## config.mk

```make
export PLATFORM = asap7
export DESIGN_NAME = cksum_update
export DESIGN_NICKNAME = d
export VERILOG_FILES = /design/src/rtl/cksum_update.sv
export SDC_FILE = /design/constraint.sdc
export NUM_CORES = 2
export LEC_CHECK = 0
export ABC_AREA = 0
export BUFFER_PORTS_ARGS = -buffer_cell BUFx2_ASAP7_75t_R
export CELL_PAD_IN_SITES_DETAIL_PLACEMENT = 2
export CELL_PAD_IN_SITES_GLOBAL_PLACEMENT = 2
export CORE_ASPECT_RATIO = 1.5
export CORE_MARGIN = 2
export CORE_UTILIZATION = 40
export CORNER = WC
export DETAILED_ROUTE_END_ITERATION = 7
export HOLD_SLACK_MARGIN = 10.0
export MAX_ROUTING_LAYER = M5
export PLACE_DENSITY = 0.86
export SKIP_CTS_REPAIR_TIMING = 1
export SYNTH_ARGS = -nofsm -noshare
export SYNTH_HDL_FRONTEND = slang
export SYNTH_SLANG_ARGS = --single-unit
```

## constraint.sdc

```tcl
# times in ps, capacitances in fF
create_clock -name clk -period 2510 [get_ports clk]
set_clock_uncertainty 15 [all_clocks]
set_input_delay 125.5 -clock clk [delete_from_list [all_inputs] [get_ports clk]]
set_output_delay 125.5 -clock clk [all_outputs]
set_load 2 [all_outputs]
```

## src/rtl/cksum_update.sv

```systemverilog
// Checksum-rewrite stage: zeroes a header's 16-bit checksum field, hands the header
// to an external checksum unit, then writes the returned value back big-endian.
module cksum_update #(
   parameter int unsigned HDR_MAX_LEN = 64,
   parameter int unsigned ADDR_W      = 32,
   parameter int unsigned TIMEOUT     = 255
) (
   input  logic                         clk,
   input  logic                         rst,
   input  logic                         start_i,
   input  logic [HDR_MAX_LEN-1:0][7:0]  pkt_hdr_i,
   input  logic [ADDR_W-1:0]            field_start_i,
   input  logic [ADDR_W-1:0]            field_len_i,
   input  logic [ADDR_W-1:0]            cksum_off_i,
   output logic                         cksum_start_o,
   output logic [HDR_MAX_LEN-1:0][7:0]  cksum_hdr_o,
   output logic [ADDR_W-1:0]            cksum_field_start_o,
   output logic [ADDR_W-1:0]            cksum_field_len_o,
   input  logic [15:0]                  cksum_val_i,
   input  logic                         cksum_ready_i,
   output logic [HDR_MAX_LEN-1:0][7:0]  pkt_hdr_o,
   output logic                         busy_o,
   output logic                         done_o,
   output logic                         err_o
);

   localparam int unsigned IDX_W = (HDR_MAX_LEN > 1) ? $clog2(HDR_MAX_LEN) : 1;
   localparam int unsigned SUM_W = ADDR_W + 1;
   localparam int unsigned CNT_W = (TIMEOUT > 0) ? $clog2(TIMEOUT + 1) : 1;

   typedef logic [HDR_MAX_LEN-1:0][7:0] hdr_t;

   typedef enum logic [2:0] {
      S_IDLE,
      S_PREP,
      S_START,
      S_WAIT,
      S_WRITE,
      S_DONE
   } state_t;

   state_t             state_q, state_d;
   hdr_t               work_q, work_d;
   hdr_t               out_q, out_d;
   hdr_t               ckhdr_q, ckhdr_d;
   logic [ADDR_W-1:0]  fs_q, fs_d;
   logic [ADDR_W-1:0]  fl_q, fl_d;
   logic [IDX_W-1:0]   off_q, off_d;
   logic [ADDR_W-1:0]  cfs_q, cfs_d;
   logic [ADDR_W-1:0]  cfl_q, cfl_d;
   logic [CNT_W-1:0]   cnt_q, cnt_d;
   logic [15:0]        val_q, val_d;
   logic               start_q, start_d;
   logic               busy_q, busy_d;
   logic               done_q, done_d;
   logic               err_q, err_d;

   // Request validation, done at full width plus one so huge inputs cannot wrap.
   logic [SUM_W-1:0]   req_end, off_end;
   logic               req_bad;
   logic [IDX_W-1:0]   req_off, req_off1;

   assign req_end  = SUM_W'(field_start_i) + SUM_W'(field_len_i);
   assign off_end  = SUM_W'(cksum_off_i) + SUM_W'(2);
   assign req_bad  = (req_end > SUM_W'(HDR_MAX_LEN)) || (off_end > SUM_W'(HDR_MAX_LEN)) ||
                     (field_len_i == '0);
   assign req_off  = cksum_off_i[IDX_W-1:0];
   assign req_off1 = req_off + IDX_W'(1);

   // Odd-length padding byte sits just past the region; it may fall off the buffer end.
   logic [ADDR_W-1:0]  pad_pos, fl_even;
   logic               pad_in;
   logic [IDX_W-1:0]   pad_idx, off1_q;
   logic [CNT_W-1:0]   cnt_inc;

   assign pad_pos = fs_q + fl_q;
   assign pad_in  = fl_q[0] && (pad_pos < ADDR_W'(HDR_MAX_LEN));
   assign pad_idx = pad_pos[IDX_W-1:0];
   assign fl_even = fl_q + ADDR_W'(fl_q[0]);
   assign off1_q  = off_q + IDX_W'(1);
   assign cnt_inc = cnt_q + CNT_W'(1);

   always_comb begin
      state_d = state_q;
      work_d  = work_q;
      out_d   = out_q;
      ckhdr_d = ckhdr_q;
      fs_d    = fs_q;
      fl_d    = fl_q;
      off_d   = off_q;
      cfs_d   = cfs_q;
      cfl_d   = cfl_q;
      cnt_d   = cnt_q;
      val_d   = val_q;
      start_d = 1'b0;
      done_d  = 1'b0;
      err_d   = 1'b0;

      case (state_q)
         S_IDLE: begin
            if (start_i) begin
               if (req_bad) begin
                  err_d = 1'b1;
               end else begin
                  work_d           = pkt_hdr_i;
                  work_d[req_off]  = 8'h00;
                  work_d[req_off1] = 8'h00;
                  fs_d             = field_start_i;
                  fl_d             = field_len_i;
                  off_d            = req_off;
                  state_d          = S_PREP;
               end
            end
         end
         S_PREP: begin
            ckhdr_d = work_q;
            if (pad_in) begin
               ckhdr_d[pad_idx] = 8'h00;
            end
            cfs_d   = fs_q;
            cfl_d   = fl_even;
            start_d = 1'b1;
            state_d = S_START;
         end
         S_START: begin
            cnt_d   = '0;
            state_d = S_WAIT;
         end
         S_WAIT: begin
            // First WAIT cycle (cnt_q == 0) may still see the previous run's ready.
            if ((cnt_q != '0) && cksum_ready_i) begin
               val_d   = cksum_val_i;
               state_d = S_WRITE;
            end else if (cnt_inc == CNT_W'(TIMEOUT)) begin
               err_d   = 1'b1;
               state_d = S_IDLE;
            end else begin
               cnt_d = cnt_inc;
            end
         end
         S_WRITE: begin
            work_d[off_q]  = val_q[15:8];
            work_d[off1_q] = val_q[7:0];
            out_d          = work_d;
            done_d         = 1'b1;
            state_d        = S_DONE;
         end
         S_DONE: begin
            state_d = S_IDLE;
         end
         default: begin
            state_d = S_IDLE;
         end
      endcase

      busy_d = (state_d != S_IDLE);
   end

   always_ff @(posedge clk) begin
      if (rst) begin
         state_q <= S_IDLE;
         work_q  <= '0;
         out_q   <= '0;
         ckhdr_q <= '0;
         fs_q    <= '0;
         fl_q    <= '0;
         off_q   <= '0;
         cfs_q   <= '0;
         cfl_q   <= '0;
         cnt_q   <= '0;
         val_q   <= '0;
         start_q <= 1'b0;
         busy_q  <= 1'b0;
         done_q  <= 1'b0;
         err_q   <= 1'b0;
      end else begin
         state_q <= state_d;
         work_q  <= work_d;
         out_q   <= out_d;
         ckhdr_q <= ckhdr_d;
         fs_q    <= fs_d;
         fl_q    <= fl_d;
         off_q   <= off_d;
         cfs_q   <= cfs_d;
         cfl_q   <= cfl_d;
         cnt_q   <= cnt_d;
         val_q   <= val_d;
         start_q <= start_d;
         busy_q  <= busy_d;
         done_q  <= done_d;
         err_q   <= err_d;
      end
   end

   assign cksum_start_o       = start_q;
   assign cksum_hdr_o         = ckhdr_q;
   assign cksum_field_start_o = cfs_q;
   assign cksum_field_len_o   = cfl_q;
   assign pkt_hdr_o           = out_q;
   assign busy_o              = busy_q;
   assign done_o              = done_q;
   assign err_o               = err_q;

endmodule

```

==> impl.org <==
** Global routing
- GRT Util Overall :: 23.63%
- Largest net degree at the start of global routing :: 109
- For this run, global-route usage on M3 was measured as 38.35%.
- Global routing finished with a remaining overflow of 0.
- The first global-routing pass estimated 84.55 mm of wire.
- M2 usage in global routing :: 37.07%
- GR peak layer :: M3
- Global routing consumed, on the M4 layer, 7.763% of the routing resources.
- Number of global-route vias before repair :: 107100

** Synthesis
- Total number of yosys warnings :: 1
- The number of nets in the synthesized netlist is approximately 12000.
- Predominant post-synthesis flop cell :: DFFHQNx1_ASAP7_75t_R
- Post-synthesis instance area :: 1392 sq um
- Synthesis produced a netlist whose cell count is 11640.
- For this run, the register share of the synthesized area comes to between 30% and 40%.
- Ranked by total cell area, the synthesized netlist is headed by DFFHQNx1_ASAP7_75t_R, BUFx2_ASAP7_75t_R, AOI221x1_ASAP7_75t_R, INVx1_ASAP7_75t_R, OA211x2_ASAP7_75t_R.
- Share of synthesized flip-flops with an asynchronous set or reset :: 0%
- In this run, synthesis produced a sequential element count of between 1500 and 2000.
- Most numerous cell in the Yosys netlist :: INVx1_ASAP7_75t_R
- After synthesis, the mean cell area works out to around 0.12 sq um.
- Leading area contributor after synthesis :: DFFHQNx1_ASAP7_75t_R
- In this run, distinct cell masters in the synthesized netlist total 38.
- After synthesis, the largest area contributor takes up a little over a third of total cell area.
- The commonest cells after synthesis are INVx1_ASAP7_75t_R, DFFHQNx1_ASAP7_75t_R, BUFx2_ASAP7_75t_R, AO21x1_ASAP7_75t_R, AND3x1_ASAP7_75t_R.

** Die
- Cell Rows :: ~270
- Area enclosed by the die boundary :: between 3000 and 4000 sq um
- The initial utilization of the core area, before any placement, comes to 40.32%.
- In this run the vertical extent of the chip is 76.24 microns.
- The die is 52.16 microns wide.
- The core region is 3452 sq um.
- For this design the top-level I/O count stands at approximately 1700.

** Pwr
- The clock network is responsible for between 40% and 50% of the overall power.
- Combinational cell fraction of total power :: 7.2%
- Fraction of power consumed by sequential logic :: 47.2%
- Cell internal power was estimated by the tool at 1.032 mW.
- Across the VDD grid, the largest voltage drop is 0.6733 mV.
- Summed over all cells, the static leakage comes to 20800 nW.
- For this design the total switching power over the nets is 0.2945 mW.
- Dividing total power by cell area gives a power density of 899.9 nW/um^2.
- Fraction of power spent switching nets :: roughly 22%

** Final layout
- Proportion of layout cells with a drive suffix above 1 :: 34.56%
- At the end of the flow the core is filled with cells to a little over two fifths.
- # diodes :: 0
- Area overhead of the layout relative to synthesis :: 7.600%
- After the last flow step, the layout net total stands at 12690.

** Drt
- DRC viols :: 0
- Wire segments on M3 add up to 31.44 mm in the final route.
- M4 wire length :: 9.598 mm
- Routed wire per std cell :: 5.027 microns
- The pre-antenna-repair detailed-routing pass consisted of 6 iterations.
- For this block, the via count after detailed routing is 121700.
- Drt via density :: 9.504
- Wl on M2 :: 20.14 mm
- After detailed routing, the total wire length is 64.38 mm.
- The count of nets left with antenna violations once routing finished came out at 0.
- For this block, the initial DRC count from the detailed router was 3621.

** Timing
- Shortest period the worst path allows :: approximately 1600 ps
- Unrepaired setup endpoints after global routing :: no
- Derived from the worst setup path, the maximum achievable clock frequency is 624.5 MHz.
- Measured against its own limit, the worst slew margin works out to about 1.4%.
- Transition time of the tightest slew-check pin :: ~320 ps
- Final worst-path cycle share :: 63.79%
- The tightest hold path in the finished design has a slack of 23.39 ps.
- Setup violations remaining at the end of the flow were counted as 0.
- The max-slew violation count is 0.
- In the final timing run, aggregate negative setup slack is 0 ps.
- The hold violation total from the final report is 0.

** Outcome
- The flow ran to the end, and the final reports show no timing, DRC or antenna violations.

** Clock network
- The later pin in the worst-skew pair is clocked with a latency of between 150 and 200 ps.
- In this run the number of H-tree levels came out at 3.
- TritonCTS sink count :: 1700
- TritonCTS clock tree :: done
- No sink is reached through more buffers than the 3 on the longest clock path.
- The number of clock buffers added by TritonCTS is 93.
- Clock edge transition at the registers on the reported setup and hold paths :: 23 ps
- The cell sitting at the root of the clock tree is a BUFx16f_ASAP7_75t_R.

** Placed design
- Total half-perimeter wirelength after legalization and detailed placement :: 47.62 mm
- # port buffers :: about 1700
- At the end of routability-driven placement, the weighted congestion stood at 0.7534.

** Critical path
- Depth of the most critical reg-to-reg path :: 15
- Setup slack on the worst reg-to-reg path comes out at 1298 ps.
- Required time reported for the critical path endpoint :: 2618 ps
- STA puts the critical path data arrival time at 1709 ps.
- Category of the worst setup path capture point :: flip-flop
- Standard cell with the maximum stage delay on the critical path :: BUFx2_ASAP7_75t_R
- The worst setup path is launched from an input port.
- The largest single stage delay on the critical path is 146 ps.
- The worst setup path is of the input port to flip-flop kind.
- Critical path cell sequence :: BUFx2 -> AND5x1 -> BUFx2 -> AND3x1 -> AND4x1 -> AND2x2 -> NOR2x1 -> OR4x1 -> AOI211x1 -> AND5x1 -> AND5x1 -> AO31x2 -> BUFx5 -> BUFx5 -> BUFx3 -> BUFx5 -> BUFx2 -> AOI221x1
- Largest fanout of any net on the critical path :: 53

** Min path
- Hold Crit Depth :: 3
- Class of the worst hold path :: input port to flip-flop

** Job
- Total of max-cap violations :: 0
==> stage by stage <==
stage               power, mW  cell area (sq um)  instances  worst slack, ps
floorplan              0.7239               1392      11640             1511
global placement       0.7517               1438      12600            875.1
detailed placement     0.7527               1438      12600            843.0
CTS                     1.343               1495      12780             1010
global route            1.365               1498      12810            923.8
finish                  1.348               1498      12810            908.8
==> cell usage in the layout, fill, tap and decap left out, types with 39 or more instances in the layout <==
master / n
MAJx2_ASAP7_75t_R: 39
OAI21x1_ASAP7_75t_R: 73
AO221x1_ASAP7_75t_R: 324
AOI211x1_ASAP7_75t_R: 52
XNOR2x2_ASAP7_75t_R: 42
AO21x1_ASAP7_75t_R: 666
BUFx24_ASAP7_75t_R: 106
OA21x2_ASAP7_75t_R: 565
NAND3x1_ASAP7_75t_R: 50
OA211x2_ASAP7_75t_R: 632
OR3x1_ASAP7_75t_R: 237
BUFx3_ASAP7_75t_R: 45
NAND2x1_ASAP7_75t_R: 284
XOR2x2_ASAP7_75t_R: 98
BUFx5_ASAP7_75t_R: 72
AND2x2_ASAP7_75t_R: 351
OR2x2_ASAP7_75t_R: 328
AND4x1_ASAP7_75t_R: 84
DFFHQNx1_ASAP7_75t_R: 1684
INVx1_ASAP7_75t_R: 2128
AND3x1_ASAP7_75t_R: 659
AOI221x1_ASAP7_75t_R: 469
AO32x1_ASAP7_75t_R: 518
NOR2x1_ASAP7_75t_R: 611
BUFx2_ASAP7_75t_R: 1804
==> logic make-up (layout without fill, tap and decap cells) <==
kind of cell	after synthesis	in the layout	share of synthesized area [%]
buf+inv	3736	4237	15.11
xor+xnor	140	140	1.613
other cells	1	1	0.003143
fa+ha+maj	40	40	0.3824
compound gates	3348	3348	29.99
flops	1700	1700	35.62
simple gates	2674	2674	17.28
==> worst max-delay path, delay by kind of cell <==
family	cells	cell delay [ps]
simple gates	8	548
buf+inv	7	753
compound gates	3	157
==> power by group through the flow <==
stage	clock network, mW	registers [mW]	logic, mW
floorplan	0	0.658	0.0659
global placement	0	0.658	0.0936
detailed placement	0	0.658	0.0946
CTS	0.611	0.636	0.0949
global route	0.630	0.636	0.0989
finish	0.614	0.636	0.0974
==> worst paths after layout <==
| check | from | to |
|---|---|---|
| max reg2reg | fl_q[0] | cksum_hdr_o[168] |
| max | cksum_off_i[4] | work_q[310] |
| min reg2reg | work_q[494] | work_q[494] |
| min | pkt_hdr_i[278] | work_q[278] |
==> final cells by class <==
type                       count  area, sq um
sequential                  1700        496.2
tie                            1      0.04374
tap                          666        19.42
multi-input combinational   6202        685.8
fill                       21470         1954
clock buffer                 140        50.96
inverter                    2132        93.41
timing repair buffer        1932        146.5
clock inverter                33        5.336
==> sequential cells by signal, summed over array words and instances, names as in the netlist, 16 cells and up <==
name and flops:
cksum_field_len_o 31, cksum_field_start_o 32, cksum_hdr_o 512, fl_q 32
fs_q 32, pkt_hdr_o 512, val_q 16, work_q 512
==> per-layer routing <==
layer | part of all wire, % | vias up
M5 | 5.0 | 0
M7 | 0 | -
M6 | 0 | 0
M2 | 31 | 68710
M3 | 49 | 11350
M4 | 15 | 1544
M1 | - | 40100
(Power assumes the default switching activity.)
